--- config.mk ---
export PLATFORM = asap7
export DESIGN_NAME = instr_aligner
export DESIGN_NICKNAME = d
export VERILOG_FILES = /design/src/rtl/instr_aligner.sv
export SDC_FILE = /design/constraint.sdc
export NUM_CORES = 1
export LEC_CHECK = 0
export BUFFER_PORTS_ARGS = -buffer_cell BUFx2_ASAP7_75t_R
export CAP_MARGIN = 0
export CORE_ASPECT_RATIO = 1.25
export CORE_MARGIN = 1
export CORE_UTILIZATION = 55
export CORNER = WC
export CTS_BUF_LIST = BUFx4_ASAP7_75t_R BUFx8_ASAP7_75t_R
export DETAILED_ROUTE_END_ITERATION = 6
export PLACE_DENSITY = 0.9
export RECOVER_POWER = 50
export SLEW_MARGIN = 40
export SYNTH_ARGS = -nofsm -noshare
export SYNTH_HDL_FRONTEND = slang
export SYNTH_SLANG_ARGS = --single-unit
--- constraint.sdc ---
# times in ps, capacitances in fF
create_clock -name s_clk_i -period 653 [get_ports s_clk_i]
set_clock_uncertainty 15 [all_clocks]
set_input_delay 130.6 -clock s_clk_i [delete_from_list [all_inputs] [get_ports s_clk_i]]
set_output_delay 130.6 -clock s_clk_i [all_outputs]
set_load 10 [all_outputs]
--- src/rtl/instr_aligner.sv ---
// -----------------------------------------------------------------------------
// instr_aligner
//
// Sits between the fetch stage and the instruction decoder. It turns a stream
// of 32-bit fetch words into one aligned instruction per transfer. A
// compressed (RVC) instruction is delivered in [15:0] with [31:16] = 0. A full
// 32-bit (RVI) instruction is delivered as is. The block handles:
//   - instructions that straddle two fetch words,
//   - flush targets that start at half-word offset 2,
//   - per-half prediction marks,
//   - propagation of the fetch status of the source word(s).
//
// Ports
//   s_clk_i            clock
//   s_resetn_i         synchronous active-low reset
//   s_flush_i          pipeline flush / redirect (highest priority)
//   s_flush_offset_i   redirect target bit 1 (1 = start at upper half-word)
//   s_fetch_valid_i    fetch word valid
//   s_fetch_ready_o    fetch word consumed this cycle
//   s_fetch_instr_i    fetch word
//   s_fetch_error_i    fetch status of the word
//   s_fetch_pred_i     [0]/[1]: predicted-taken instruction starts in lower/upper half
//   s_valid_o          aligned instruction valid
//   s_ready_i          decoder accepts
//   s_instr_o          aligned instruction
//   s_fetch_error_o    combined fetch status
//   s_align_error_o    alignment / prediction inconsistency
//   s_prediction_o     prediction attached to the instruction
//   dbg_state_o        current FSM state (EMPTY=0, HALF=1, SKIP=2)
//
// Handshake rules
//   Output side: an instruction moves to the decoder when s_valid_o and
//   s_ready_i are both high in the same cycle. s_valid_o does not depend on
//   s_ready_i. Fetch side: s_fetch_ready_o is a "consumed" strobe. It is only
//   ever high together with s_fetch_valid_i, and the word is gone after that
//   edge. All outputs are combinational from the state and the current word.
//   State changes only on transfers and on flush.
// -----------------------------------------------------------------------------
module instr_aligner (
  input  logic        s_clk_i,
  input  logic        s_resetn_i,
  input  logic        s_flush_i,
  input  logic        s_flush_offset_i,
  input  logic        s_fetch_valid_i,
  output logic        s_fetch_ready_o,
  input  logic [31:0] s_fetch_instr_i,
  input  logic [2:0]  s_fetch_error_i,
  input  logic [1:0]  s_fetch_pred_i,
  output logic        s_valid_o,
  input  logic        s_ready_i,
  output logic [31:0] s_instr_o,
  output logic [2:0]  s_fetch_error_o,
  output logic        s_align_error_o,
  output logic        s_prediction_o,
  output logic [1:0]  dbg_state_o
);

  // "No fetch error" encoding, matching the core-wide fetch status encoding.
  localparam logic [2:0] FETCH_VALID = 3'b000;

  typedef enum logic [1:0] {
    EMPTY = 2'd0,  // no pending half-word
    HALF  = 2'd1,  // buffer holds an upper half-word still to be used
    SKIP  = 2'd2   // next word's lower half must be discarded (redirect to +2)
  } state_t;

  state_t      st_q, st_d;
  logic [15:0] b_q, b_d;
  logic [2:0]  be_q, be_d;
  logic        bp_q, bp_d;

  logic [15:0] w_lo, w_hi;
  logic        lo_rvc, hi_rvc, b_rvc;
  logic        take;
  logic        straddle_aerr;

  assign w_lo   = s_fetch_instr_i[15:0];
  assign w_hi   = s_fetch_instr_i[31:16];
  assign lo_rvc = (w_lo[1:0] != 2'b11);
  assign hi_rvc = (w_hi[1:0] != 2'b11);
  assign b_rvc  = (b_q[1:0] != 2'b11);
  assign take   = s_ready_i;

  // A predicted jump on the buffered half means the next word is the jump
  // target, not the continuation. The same holds when the incoming word's
  // lower half is marked as a predicted-taken instruction start.
  assign straddle_aerr = bp_q | s_fetch_pred_i[0];

  assign dbg_state_o = st_q;

  always_ff @(posedge s_clk_i) begin
    if (!s_resetn_i) begin
      st_q <= EMPTY;
      b_q  <= '0;
      be_q <= '0;
      bp_q <= 1'b0;
    end else begin
      st_q <= st_d;
      b_q  <= b_d;
      be_q <= be_d;
      bp_q <= bp_d;
    end
  end

  always_comb begin
    st_d            = st_q;
    b_d             = b_q;
    be_d            = be_q;
    bp_d            = bp_q;
    s_valid_o       = 1'b0;
    s_fetch_ready_o = 1'b0;
    s_instr_o       = '0;
    s_fetch_error_o = '0;
    s_align_error_o = 1'b0;
    s_prediction_o  = 1'b0;

    if (!s_resetn_i) begin
      // Outputs stay quiet. The register reset takes care of the state.
    end else if (s_flush_i) begin
      // Drop whatever word is on the fetch interface and restart alignment.
      s_fetch_ready_o = s_fetch_valid_i;
      st_d            = s_flush_offset_i ? SKIP : EMPTY;
      b_d             = '0;
      be_d            = '0;
      bp_d            = 1'b0;
    end else begin
      case (st_q)
        EMPTY: begin
          if (s_fetch_valid_i) begin
            s_valid_o       = 1'b1;
            s_fetch_error_o = s_fetch_error_i;
            s_prediction_o  = s_fetch_pred_i[0];
            if (lo_rvc) begin
              s_instr_o = {16'b0, w_lo};
              if (take) begin
                s_fetch_ready_o = 1'b1;
                // After a predicted-taken RVC the upper half is off-path.
                if (!s_fetch_pred_i[0]) begin
                  b_d  = w_hi;
                  be_d = s_fetch_error_i;
                  bp_d = s_fetch_pred_i[1];
                  st_d = HALF;
                end
              end
            end else begin
              s_instr_o       = s_fetch_instr_i;
              // A prediction mark on the upper half of an RVI is inconsistent.
              s_align_error_o = s_fetch_pred_i[1];
              s_fetch_ready_o = take;
            end
          end
        end

        HALF: begin
          if (b_rvc) begin
            // The buffered half is a whole instruction and needs no new word.
            s_valid_o       = 1'b1;
            s_instr_o       = {16'b0, b_q};
            s_fetch_error_o = be_q;
            s_prediction_o  = bp_q;
            if (take) st_d = EMPTY;
          end else if (s_fetch_valid_i) begin
            s_valid_o       = 1'b1;
            s_instr_o       = {w_lo, b_q};
            s_prediction_o  = bp_q;
            // The first word's error wins. Otherwise report the second word's.
            s_fetch_error_o = (be_q != FETCH_VALID) ? be_q : s_fetch_error_i;
            s_align_error_o = straddle_aerr;
            if (take) begin
              s_fetch_ready_o = 1'b1;
              if (straddle_aerr) begin
                st_d = EMPTY;
              end else begin
                b_d  = w_hi;
                be_d = s_fetch_error_i;
                bp_d = s_fetch_pred_i[1];
              end
            end
          end
        end

        SKIP: begin
          if (s_fetch_valid_i) begin
            if (hi_rvc) begin
              s_valid_o       = 1'b1;
              s_instr_o       = {16'b0, w_hi};
              s_fetch_error_o = s_fetch_error_i;
              s_prediction_o  = s_fetch_pred_i[1];
              if (take) begin
                s_fetch_ready_o = 1'b1;
                st_d            = EMPTY;
              end
            end else begin
              // Nothing to emit yet. The word is absorbed into the buffer
              // whether or not the decoder is ready.
              s_fetch_ready_o = 1'b1;
              b_d             = w_hi;
              be_d            = s_fetch_error_i;
              bp_d            = s_fetch_pred_i[1];
              st_d            = HALF;
            end
          end
        end

        default: st_d = EMPTY;
      endcase
    end
  end

endmodule
-- Word-level counts from Yosys, hierarchy flattened
Index checks and enable logic that the tools add are counted.
- input bits: 43
- output and inout bits: 41
- logic and storage cells: 132
- register bits after elaboration: 22
- multiplexer cells: 97
- reduce and logical (&&, ||, !) cells: 6
- equal/unequal tests: 23
- bitwise logic cells: 2
- operators with widths (operator ; number):
    16-bit 2-to-1 mux ; 12
    32-bit 2-to-1 mux ; 6
    32-bit one-hot mux with 3 select lines ; 1
    3-bit 2-to-1 mux ; 18
    16-bit one-hot mux with 3 select lines ; 1
    1-bit 2-to-1 mux ; 38
    2-bit 2-to-1 mux ; 13
    2-bit inequality test, second input constant ; 13
    3-bit one-hot mux with 3 select lines ; 2
    3-bit inequality test, second input constant ; 5
    4-bit inequality test, second input constant ; 3
    1-bit one-hot mux with 3 select lines ; 4
    11-bit AND reduction ; 1
    8-bit AND reduction ; 1
    2-bit one-hot mux with 3 select lines ; 1
    3-bit nonzero test ; 2
    2-bit by 1-bit equality test with 1-bit output, second input constant ; 1
    2-bit equality test, second input constant ; 1
    2-bit logical NOT ; 1
    1-bit one-hot mux with 2 select lines ; 1
    2-bit OR reduction ; 1
    1-bit inverter ; 1
    1-bit bitwise OR ; 1

-- Logic depth before layout (Yosys ltp)
Gate-level depths: netlist of the first run.
- word-level depth: 7
- gate-level depth with buffers: 8
- depth with buffers taken out: 5

-- Worst setup path after synthesis of the first run
No wires, ideal clock.
- path kind: input -> output
- from: input s_fetch_valid_i
- to: output s_instr_o[22]
- arrival time: 427.7 ps
- required time: 507.4 ps
- path buffers: 2
- slack: 79.7 ps
- cell stages on the path: 6
- path through: BUFx2 > AND3x1 > AND3x1 > BUFx2 > AO22x1 > AND2x2
- cells in the longest elaborated chain, start to end: 5
- elaborated cells between the ends (all ways): 6
- those cells by class: mux: 6
- RTL lines (what ; RTL line ; text):
    start, declared ; 44 ; input logic s_fetch_valid_i,
    32-bit 2-to-1 mux ; 162 ; end else if (s_fetch_valid_i) begin
    32-bit 2-to-1 mux ; 155 ; if (b_rvc) begin
    32-bit one-hot mux with 3 select lines * ; 127 ; case (st_q)
    32-bit 2-to-1 mux * ; 119 ; end else if (s_flush_i) begin
    32-bit 2-to-1 mux * ; 117 ; if (!s_resetn_i) begin
    end, declared ; 51 ; output logic [31:0] s_instr_o,
Mark *: on every way between the ends. The rest lies on a longest branch, timed or not.

-- Worst setup path in the final report of the first run
- from: register st_q[1], in the netlist dbg_state_o[1]
- to: output s_fetch_error_o[2]
- cells in the longest elaborated chain, start to end: 4
- elaborated cells between the ends (all ways): 6
- those cells by class: eq/ne: 2; mux: 3; reduce/logical: 1
- RTL lines (what ; RTL line ; text):
    start, declared ; 67 ; state_t st_q, st_d;
    start signal, assigned ; 98 ; st_q <= st_d;
    2-bit equality test (tied with other cells) ; 127 ;
    3-bit one-hot mux with 3 select lines * ; 127 ;
    3-bit 2-to-1 mux * ; 119 ;
    3-bit 2-to-1 mux * ; 117 ;
    end, declared ; 52 ; output logic [2:0] s_fetch_error_o,
Marked as above.

==> results of run 1 <==
==> path summary, 6_finish.rpt <==
kind	startpoint	to	slack, ps
setup / recovery	dbg_state_o[1]$_SDFFE_PN0P_	s_fetch_error_o[2]	16
hold / removal	s_flush_i	dbg_state_o[1]$_SDFFE_PN0P_	76
setup reg to reg	dbg_state_o[1]$_SDFFE_PN0P_	b_q[10]$_SDFFE_PP0P_	95
hold reg to reg	b_q[6]$_SDFFE_PP0P_	b_q[6]$_SDFFE_PP0P_	109
==> sequential cells by signal (all words and copies together), names as in the netlist <==
| register | count |
|---|---|
| be_q | 3 |
| b_q | 16 |
| dbg_state_o | 2 |
| bp_q | 1 |
==> power groups by stage <==
stage                     clock network, mW  registers (mW)  logic (mW)
after global routing                 0.0181          0.0341      0.0315
after floorplan                           0          0.0351      0.0267
after CTS                            0.0172          0.0340      0.0307
after global placement                    0          0.0354      0.0292
final                                0.0173          0.0341      0.0304
after detailed placement                  0          0.0354      0.0301
==> per-layer routing <==
layer	routed length [um]	part of all wire, %	vias up
M3	344	49	189
M2	245	35	1340
M4	85	12	45
M7	0	0	-
M5	33	4.7	0
M6	0	0	0
M1	-	-	999
==> final cells by class <==
cell class / count / share of cell area [%]
clock buffers: 3 / 0.888
clock inverters: 1 / 0.212
inverters: 25 / 3.26
multi-input cells: 164 / 52.0
flip-flops and latches: 22 / 18.6
well taps: 60 / 5.08
repair buffers: 94 / 20.0
==> cell usage in the layout (no fill, tap or decap) <==
cell type	n
INVx3_ASAP7_75t_R	2
BUFx4_ASAP7_75t_R	3
AND3x2_ASAP7_75t_R	1
AO211x2_ASAP7_75t_R	1
OAI22x1_ASAP7_75t_R	1
OR4x1_ASAP7_75t_R	1
AO221x1_ASAP7_75t_R	2
AND4x1_ASAP7_75t_R	1
NAND2x1_ASAP7_75t_R	24
BUFx2_ASAP7_75t_R	92
INVx1_ASAP7_75t_R	24
OAI21x1_ASAP7_75t_R	1
DFFHQNx1_ASAP7_75t_R	22
AND3x1_ASAP7_75t_R	7
OR2x2_ASAP7_75t_R	1
AO31x2_ASAP7_75t_R	1
NOR2x1_ASAP7_75t_R	2
AND4x2_ASAP7_75t_R	1
OA21x2_ASAP7_75t_R	8
AND2x2_ASAP7_75t_R	42
AO21x1_ASAP7_75t_R	9
AO32x1_ASAP7_75t_R	2
BUFx3_ASAP7_75t_R	2
AO222x2_ASAP7_75t_R	14
AO22x1_ASAP7_75t_R	20
OA211x2_ASAP7_75t_R	25
==> logic make-up after synthesis <==
logic type,Yosys count
buffers and inverters,67
AND/OR/NAND/NOR,80
AO/OA/AOI/OAI,82
flip-flops,22
==> metrics by stage <==
step           setup slack, ps  utilization, %  cell area [um2]  total power, mW
2_1_floorplan             79.7               -             30.4           0.0618
3_3_place_gp              56.8            62.7             33.5           0.0646
3_5_place_dp              52.4            63.6             33.9           0.0655
4_1_cts                   8.60            64.9             34.6           0.0819
5_1_grt                   5.92            64.6             34.5           0.0837
6_report                  15.8            64.6             34.5           0.0817
==> timing repair <==
item	CTS	global route
gates resized for setup	1	2
setup endpoints to repair	9	18
setup buffers	2	0
cloned	1	1
pin swaps	1	0
==> impl_metrics.env, run 1 <==
export IMPL_final_nets=353
export IMPL_setup_viol=0
export IMPL_register_bit_count_reported_by_yosys=22
export IMPL_post_synth_instance_area_um2=30.4
export IMPL_fin_cells=369
export IMPL_yosys_warnings=1
export IMPL_diodes=0
export IMPL_critPathLaunchType="flop"
export IMPL_synth_sequential_area_ratio_pct=21.1
export IMPL_overflow=0
export IMPL_synth_nets=294
export IMPL_layout_fillers=292
export IMPL_route_detailed_wl_per_inst_um=1.92
export IMPL_seq_power_share_pct=41.7
export IMPL_use_m3_pct=19.6
export IMPL_placed_cells_incl_taps=361
export IMPL_reg2regPathDepth=8
export IMPL_p_clk_share_pct=21.1
export IMPL_timing_final_max_slew_violations=0
export IMPL_die_width_um=8.65
export IMPL_finalWirelength_um=709
export IMPL_grtUsageTotal_pct=9.28
export IMPL_crit_buf_inv=2
export IMPL_period_share_pct=97.6
export IMPL_worst_path_stages=6
export IMPL_io_pin_count=84
export IMPL_cp_cell_sequence="BUFx2, OA211x2, AO21x1, AO22x1, AND2x2, BUFx2"
export IMPL_remaining_drc_errors=0
export IMPL_avgViaCountPerCell=6.97
export IMPL_leading_post_synthesis_cells_by_instance_count="42 x AND2x2_ASAP7_75t_R, 24 x NAND2x1_ASAP7_75t_R, 24 x OA211x2_ASAP7_75t_R, 23 x BUFx6f_ASAP7_75t_R, 23 x INVx1_ASAP7_75t_R"
export IMPL_netSwitchingPower_uw=28.2
export IMPL_timing_worst_slew_pin_value_ps=99.7
export IMPL_hold_class="input pin to flop"
export IMPL_power_combinational_fraction_pct=37.2
export IMPL_outcome="finished, final reports clean"
export IMPL_starting_utilization_of_the_core_area_pct=56.9
export IMPL_postCtsHoldBufs=0
export IMPL_vias=2573
export IMPL_cts_root_buf="BUFx4_ASAP7_75t_R"
export IMPL_cpMaxStageDelayCell="DFFHQNx1_ASAP7_75t_R"
export IMPL_design_die_area_um2=89.2
export IMPL_gp_congestion=0.505
export IMPL_final_layout_size_suffix_gt1_share_pct=62.5
export IMPL_synth_most_common_cell="AND2x2_ASAP7_75t_R"
export IMPL_ir_worst_vdd_v=0.00104
export IMPL_buffers_added_on_ports=83
export IMPL_maxSlewHeadroom_pct=68.8
export IMPL_crit_path_max_incr_delay_ps=111
export IMPL_cts_num_sinks=22
export IMPL_h_tree_depth=1
export IMPL_dp_hpwl_um=506
export IMPL_clock_path_buffers=2
export IMPL_timing_critical_path_max_delay_family="compound AO/OA/AOI/OAI gates"
export IMPL_synth_xor_area_share_pct=0
export IMPL_hold_path_depth=2
export IMPL_std_cell_rows=30
export IMPL_synth_simple_gate_area_share_pct=23.2
export IMPL_synth_adder_area_share_pct=0
export IMPL_cts_buffers=3
export IMPL_areaGrowthSynthToFinish_pct=13.4
export IMPL_multi_input_comb_area_um2=17.9
export IMPL_floorplan_core_area_um2=53.4
export IMPL_grt_first_pass_wirelength_um=1100
export IMPL_tritoncts="done"
export IMPL_synthDominantAreaCellType="DFFHQNx1_ASAP7_75t_R"
export IMPL_yosys_top_cells_area="DFFHQNx1_ASAP7_75t_R 21%, AND2x2_ASAP7_75t_R 12%, BUFx6f_ASAP7_75t_R 11%"
export IMPL_intPower_uw=53.1
export IMPL_crit_path_max_fanout=14
export IMPL_post_synth_cell_area_avg_um2=0.121
export IMPL_asyncSetResetFlopFracSynth_pct=0
export IMPL_largest_net_degree_at_the_start_of_global_routing=23
export IMPL_achievable_frequency_mhz=1570
export IMPL_grt_most_used_layer="M3"
export IMPL_final_min_clock_period_ps=637
export IMPL_path_class="flop to primary output"
export IMPL_cp_arrival_ps=492
export IMPL_clkSlewWorstSetupHoldPaths_ps=38
export IMPL_drt_first_pass_iters=3
export IMPL_p_per_area_mw_per_mm2=2370
export IMPL_grt_setup_unrepaired="false"
export IMPL_grt_pass1_vias=2425
export IMPL_detail_route_iter0_violations=44
export IMPL_synth_comb_area_leader="compound AO/OA/AOI/OAI gates"
export IMPL_synthesis_instances=251
export IMPL_synthDominantCellAreaShare_pct=21.1
export IMPL_hold_worst_slack_ps=76.3
export IMPL_fp_dieH_um=10.3
export IMPL_synth_compound_area_share_pct=35.0
export IMPL_dominantRegCellSynth="DFFHQNx1_ASAP7_75t_R"
export IMPL_worst_skew_pair_late_latency_ps=77
export IMPL_area_sequential_um2=6.42
export IMPL_switching_share_pct=34.5
export IMPL_post_synth_num_cell_types=26
export IMPL_setup_tns_ps=0
export IMPL_grt_util_m4_pct=3.24
export IMPL_timing_critical_path_mode_cell="BUFx2_ASAP7_75t_R"
export IMPL_end_kind="primary output"
export IMPL_cap_violations=0
export IMPL_antenna_violating_nets_post_route=0
export IMPL_worst_ep_required_time_ps=507
export IMPL_timing_hold_violations_final=0
export IMPL_static_leakage_power_nw=488
export IMPL_groute_layer_m2_usage_pct=18.6
(Power assumes the default switching activity.)
==> run 2: changes to the inputs <==
- CAP_MARGIN: 0 -> unset
- CTS_BUF_LIST: BUFx4_ASAP7_75t_R BUFx8_ASAP7_75t_R -> unset
==> impl_metrics.env, run 2 (synthesized netlist as in run 1, its figures left out) <==
export IMPL_crit_path_max_incr_delay_ps=110
export IMPL_grt_first_pass_wirelength_um=1100
export IMPL_io_pin_count=84
export IMPL_critPathLaunchType="flop"
export IMPL_avgViaCountPerCell=6.81
export IMPL_hold_path_depth=2
export IMPL_worst_ep_required_time_ps=507
export IMPL_route_detailed_wl_per_inst_um=1.86
export IMPL_achievable_frequency_mhz=1540
export IMPL_grt_setup_unrepaired="true"
export IMPL_cts_root_buf="BUFx2_ASAP7_75t_R"
export IMPL_vias=2526
export IMPL_period_share_pct=99.3
export IMPL_cpMaxStageDelayCell="DFFHQNx1_ASAP7_75t_R"
export IMPL_switching_share_pct=35.5
export IMPL_diodes=0
export IMPL_crit_buf_inv=1
export IMPL_grt_pass1_vias=2442
export IMPL_r2r_start="dbg_state_o[1]$_SDFFE_PN0P_"
export IMPL_multi_input_comb_area_um2=17.8
export IMPL_gp_congestion=0.505
export IMPL_seq_power_share_pct=42.7
export IMPL_mostFrequentLayoutCell="BUFx2_ASAP7_75t_R"
export IMPL_timing_hold_worst_start="s_flush_i"
export IMPL_floorplan_core_area_um2=53.4
export IMPL_timing_final_max_slew_violations=0
export IMPL_setup_tns_ps=0
export IMPL_place_worst_setup_slack_ps=52.4
export IMPL_hold_class="input pin to flop"
export IMPL_post_route_total_power_uw=79.7
export IMPL_tritoncts="done"
export IMPL_dp_hpwl_um=506
export IMPL_fp_dieH_um=10.3
export IMPL_antenna_violating_nets_post_route=0
export IMPL_placed_cells_incl_taps=361
export IMPL_postCtsHoldBufs=0
export IMPL_final_critical_path_setup_slack_ps=4.45
export IMPL_overflow=0
export IMPL_dpl_cell_area_um2=33.9
export IMPL_design_die_area_um2=89.2
export IMPL_crit_path_max_fanout=20
export IMPL_netSwitchingPower_uw=28.3
export IMPL_largest_net_degree_at_the_start_of_global_routing=23
export IMPL_most_common_layout_cells="94 x BUFx2_ASAP7_75t_R, 42 x AND2x2_ASAP7_75t_R, 24 x OA211x2_ASAP7_75t_R, 24 x NAND2x1_ASAP7_75t_R, 23 x INVx1_ASAP7_75t_R"
export IMPL_worst_case_register_to_register_setup_slack_ps=141
export IMPL_remaining_drc_errors=0
export IMPL_fin_cells=371
export IMPL_static_leakage_power_nw=499
export IMPL_buffers_added_on_ports=83
export IMPL_whs_endpoint="dbg_state_o[1]$_SDFFE_PN0P_"
export IMPL_starting_utilization_of_the_core_area_pct=56.9
export IMPL_fin_area_um2=34.8
export IMPL_ir_worst_vdd_v=0.000799
export IMPL_largest_register="b_q"
export IMPL_timing_worst_slew_pin_value_ps=108
export IMPL_final_min_clock_period_ps=649
export IMPL_path_class="flop to primary output"
export IMPL_layout_fillers=290
export IMPL_p_clk_share_pct=18.4
export IMPL_grtUsageTotal_pct=9.34
export IMPL_worst_skew_pair_late_latency_ps=73
export IMPL_drt_first_pass_iters=3
export IMPL_reg2regPathDepth=8
export IMPL_finalWirelength_um=691
export IMPL_outcome="finished, final reports clean"
export IMPL_cap_violations=0
export IMPL_h_tree_depth=1
export IMPL_timing_critical_path_max_delay_family="compound AO/OA/AOI/OAI gates"
export IMPL_power_combinational_fraction_pct=38.9
export IMPL_die_width_um=8.65
export IMPL_cts_num_sinks=22
export IMPL_number_of_flip_flops_under_the_largest_register_name=16
export IMPL_p_per_area_mw_per_mm2=2290
export IMPL_detail_route_iter0_violations=58
export IMPL_intPower_uw=50.9
export IMPL_final_nets=355
export IMPL_area_sequential_um2=6.42
export IMPL_cp_cell_sequence="OR2x2, OA211x2, AO32x1, AO21x1, AND2x2, BUFx3"
export IMPL_final_layout_size_suffix_gt1_share_pct=63.0
export IMPL_cts_buffers=3
export IMPL_end_kind="primary output"
export IMPL_setup_viol=0
export IMPL_timing_hold_violations_final=0
export IMPL_cp_arrival_ps=503
export IMPL_reg2reg_to="b_q[10]$_SDFFE_PP0P_"
export IMPL_clkSlewWorstSetupHoldPaths_ps=63
export IMPL_worst_path_stages=6
export IMPL_clock_path_buffers=2
export IMPL_areaGrowthSynthToFinish_pct=14.5
export IMPL_maxSlewHeadroom_pct=66.2
export IMPL_std_cell_rows=30
[run 2: worst reg2reg max path, stage delays in order, from the launching register on]
cell	delay [ps]
DFFHQNx1_ASAP7_75t_R	116
BUFx2_ASAP7_75t_R	72
AND2x2_ASAP7_75t_R	51
AO21x1_ASAP7_75t_R	37
AO211x2_ASAP7_75t_R	58
BUFx6f_ASAP7_75t_R	45
BUFx6f_ASAP7_75t_R	39
NAND2x1_ASAP7_75t_R	18
OA211x2_ASAP7_75t_R	42
[run 2: metal layers]
metal	wire length, um	track usage (%)	up-vias
M1	-	-	1000
M2	241	18.7	1300
M3	336	19.8	180
M4	76	3.24	46
M5	37	3.53	0
M6	0	0	0
M7	0	0	-
[run 2: timing repair]
| action | in CTS | in global routing |
|---|---|---|
| resized for setup | 0 | 3 |
| endpoints found under the setup margin | 9 | 20 |
| setup buffers | 3 | 2 |
| pin swaps | 1 | 0 |
| gates cloned | 1 | 0 |
[run 2: worst max-delay path by stage]
stage / end / from
finish: s_instr_o[1] / b_q[0]$_SDFFE_PP0P_
global route: s_instr_o[1] / b_q[1]$_SDFFE_PP0P_
global placement: s_instr_o[0] / s_fetch_instr_i[16]
detailed placement: s_instr_o[0] / s_fetch_instr_i[16]
floorplan: s_instr_o[22] / s_fetch_valid_i
CTS: s_instr_o[1] / b_q[0]$_SDFFE_PP0P_
[run 2: per-stage QoR]
step	hold WS [ps]	utilization (%)
6_report	72.1	65.2
4_1_cts	73.8	64.8
2_1_floorplan	132	-
3_3_place_gp	108	62.7
3_5_place_dp	108	63.6
5_1_grt	71.9	65.2
[run 2: power groups by stage]
stage          logic, mW  registers (mW)  clock network, mW
4_1_cts           0.0307          0.0340             0.0145
2_1_floorplan     0.0267          0.0351                  0
6_report          0.0310          0.0340             0.0147
3_5_place_dp      0.0301          0.0354                  0
5_1_grt           0.0322          0.0341             0.0154
3_3_place_gp      0.0292          0.0354                  0
[run 2: cell type report]
type                       instances  share of cell area (%)
tap                               60                    5.03
inverter                          25                    3.27
clock buffer                       3                   0.629
clock inverter                     1                   0.210
multi-input combinational        163                    51.2
sequential                        22                    18.4
timing repair buffer              97                    21.2
==> run 3: changes to the inputs <==
- CORE_UTILIZATION: 55 -> 56
- PLACE_DENSITY: 0.9 -> 0.91
==> impl_metrics.env, run 3 (synthesized netlist as in run 1, its figures left out) <==
export IMPL_cp_cell_sequence="INVx1, OA211x2, AO32x1, AO21x1, AND2x2, BUFx2"
export IMPL_number_of_flip_flops_under_the_largest_register_name=16
export IMPL_gp_congestion=0.509
export IMPL_final_min_clock_period_ps=633
export IMPL_setup_tns_ps=0
export IMPL_timing_hold_violations_final=0
export IMPL_maxSlewHeadroom_pct=45.4
export IMPL_grt_pass1_vias=2350
export IMPL_layout_fillers=313
export IMPL_postCtsHoldBufs=0
export IMPL_cap_violations=0
export IMPL_setup_viol=0
export IMPL_remaining_drc_errors=0
export IMPL_vias=2482
export IMPL_static_leakage_power_nw=492
export IMPL_largest_net_degree_at_the_start_of_global_routing=38
export IMPL_tritoncts="done"
export IMPL_p_per_area_mw_per_mm2=2300
export IMPL_starting_utilization_of_the_core_area_pct=57.4
export IMPL_worst_setup_path_startpoint="dbg_state_o[0]$_SDFFE_PN0P_"
export IMPL_die_width_um=8.59
export IMPL_grtUsageTotal_pct=8.81
export IMPL_top_signal_layer_used="M5"
export IMPL_antenna_violating_nets_post_route=0
export IMPL_final_layout_size_suffix_gt1_share_pct=62.3
export IMPL_m3_length_um=301
export IMPL_cts_buffers=3
export IMPL_post_route_total_power_uw=79.6
export IMPL_multi_input_comb_area_um2=17.8
export IMPL_grt_setup_unrepaired="false"
export IMPL_avgViaCountPerCell=6.71
export IMPL_critPathLaunchType="flop"
export IMPL_overflow=0
export IMPL_r2r_start="dbg_state_o[1]$_SDFFE_PN0P_"
export IMPL_cts_root_buf="BUFx2_ASAP7_75t_R"
export IMPL_cts_num_sinks=22
export IMPL_drt_m2_wl_um=243
export IMPL_design_die_area_um2=87.9
export IMPL_drt_first_pass_iters=3
export IMPL_clock_path_buffers=2
export IMPL_period_share_pct=96.9
export IMPL_most_common_layout_cells="95 x BUFx2_ASAP7_75t_R, 42 x AND2x2_ASAP7_75t_R, 25 x INVx1_ASAP7_75t_R, 25 x OA211x2_ASAP7_75t_R, 24 x NAND2x1_ASAP7_75t_R"
export IMPL_crit_path_max_fanout=10
export IMPL_diodes=0
export IMPL_cpMaxStageDelayCell="DFFHQNx1_ASAP7_75t_R"
export IMPL_detail_route_iter0_violations=82
export IMPL_fin_area_um2=34.6
export IMPL_worst_skew_pair_late_latency_ps=70
export IMPL_area_sequential_um2=6.42
export IMPL_worst_ep_required_time_ps=507
export IMPL_fp_dieH_um=10.2
export IMPL_clkSlewWorstSetupHoldPaths_ps=59
export IMPL_largest_register="b_q"
export IMPL_end_kind="primary output"
export IMPL_timing_worst_slew_pin_value_ps=175
export IMPL_areaGrowthSynthToFinish_pct=13.8
export IMPL_std_cell_rows=30
export IMPL_finalWirelength_um=651
export IMPL_hold_class="input pin to flop"
export IMPL_path_class="flop to primary output"
export IMPL_achievable_frequency_mhz=1580
export IMPL_route_detailed_wl_per_inst_um=1.76
export IMPL_outcome="finished, final reports clean"
export IMPL_dp_hpwl_um=483
export IMPL_grt_first_pass_wirelength_um=1020
export IMPL_timing_final_max_slew_violations=0
export IMPL_worst_case_register_to_register_setup_slack_ps=104
export IMPL_buffers_added_on_ports=83
export IMPL_dpl_cell_area_um2=33.7
export IMPL_crit_path_max_incr_delay_ps=98
export IMPL_routed_wl_m4_um=64
export IMPL_io_pin_count=84
export IMPL_ir_worst_vdd_v=0.000735
export IMPL_floorplan_core_area_um2=52.9
export IMPL_timing_hold_worst_start="s_flush_i"
export IMPL_cp_arrival_ps=487
export IMPL_final_nets=354
export IMPL_h_tree_depth=1
export IMPL_mostFrequentLayoutCell="BUFx2_ASAP7_75t_R"
-- run 3: layout make-up --
cell class | instances | area share, %
Timing Repair Buffer | 96 | 20.7
Tap cell | 60 | 5.06
Inverter | 25 | 3.16
Multi-Input combinational cell | 163 | 51.5
Sequential cell | 22 | 18.5
Clock buffer | 4 | 0.970
-- run 3: layer usage --
layer,global-route usage [%],vias up
M3,19.1,169
M5,3.53,0
M1,-,999
M6,0,0
M4,3.17,45
M2,16.9,1269
M7,0,-
-- run 3: report_power, final --
part	leakage [nW]	internal (mW)	switching (mW)
Clock	4.71	0.00588	0.00943
Combinational	430	0.0133	0.0167
Sequential	56.8	0.0329	0.000924
Total	492	0.0521	0.0270
-- run 3: critical path, delay by kind of cell (launching register included) --
| kind | cells | cell delay, ps |
|---|---|---|
| buffers and inverters | 2 | 102 |
| AND/OR/NAND/NOR | 1 | 29 |
| AO/OA/AOI/OAI | 3 | 187 |
| flip-flops | 1 | 98 |
-- run 3: path summary, 6_finish.rpt --
check | end | cells after the start
setup / recovery | s_instr_o[1] | 6
setup reg to reg | b_q[9]$_SDFFE_PP0P_ | 6
hold reg to reg | b_q[14]$_SDFFE_PP0P_ | 2
hold / removal | dbg_state_o[1]$_SDFFE_PN0P_ | 2
-- run 3: timing repair --
| action | CTS | global route |
|---|---|---|
| cloned | 0 | 1 |
| setup buffers | 4 | 2 |
| setup endpoints to repair | 1 | 30 |
| gates resized for setup | 0 | 3 |
-- run 3: metrics by stage --
step / util, % / hold slack, ps / cells / setup slack [ps]
floorplan: - / 132 / 251 / 79.7
global placement: 63.6 / 108 / 359 / 50.7
detailed placement: 63.6 / 109 / 359 / 51.5
CTS: 64.8 / 75.4 / 367 / 2.01
global route: 65.3 / 74.6 / 370 / 6.86
finish: 65.3 / 77.1 / 370 / 20.1
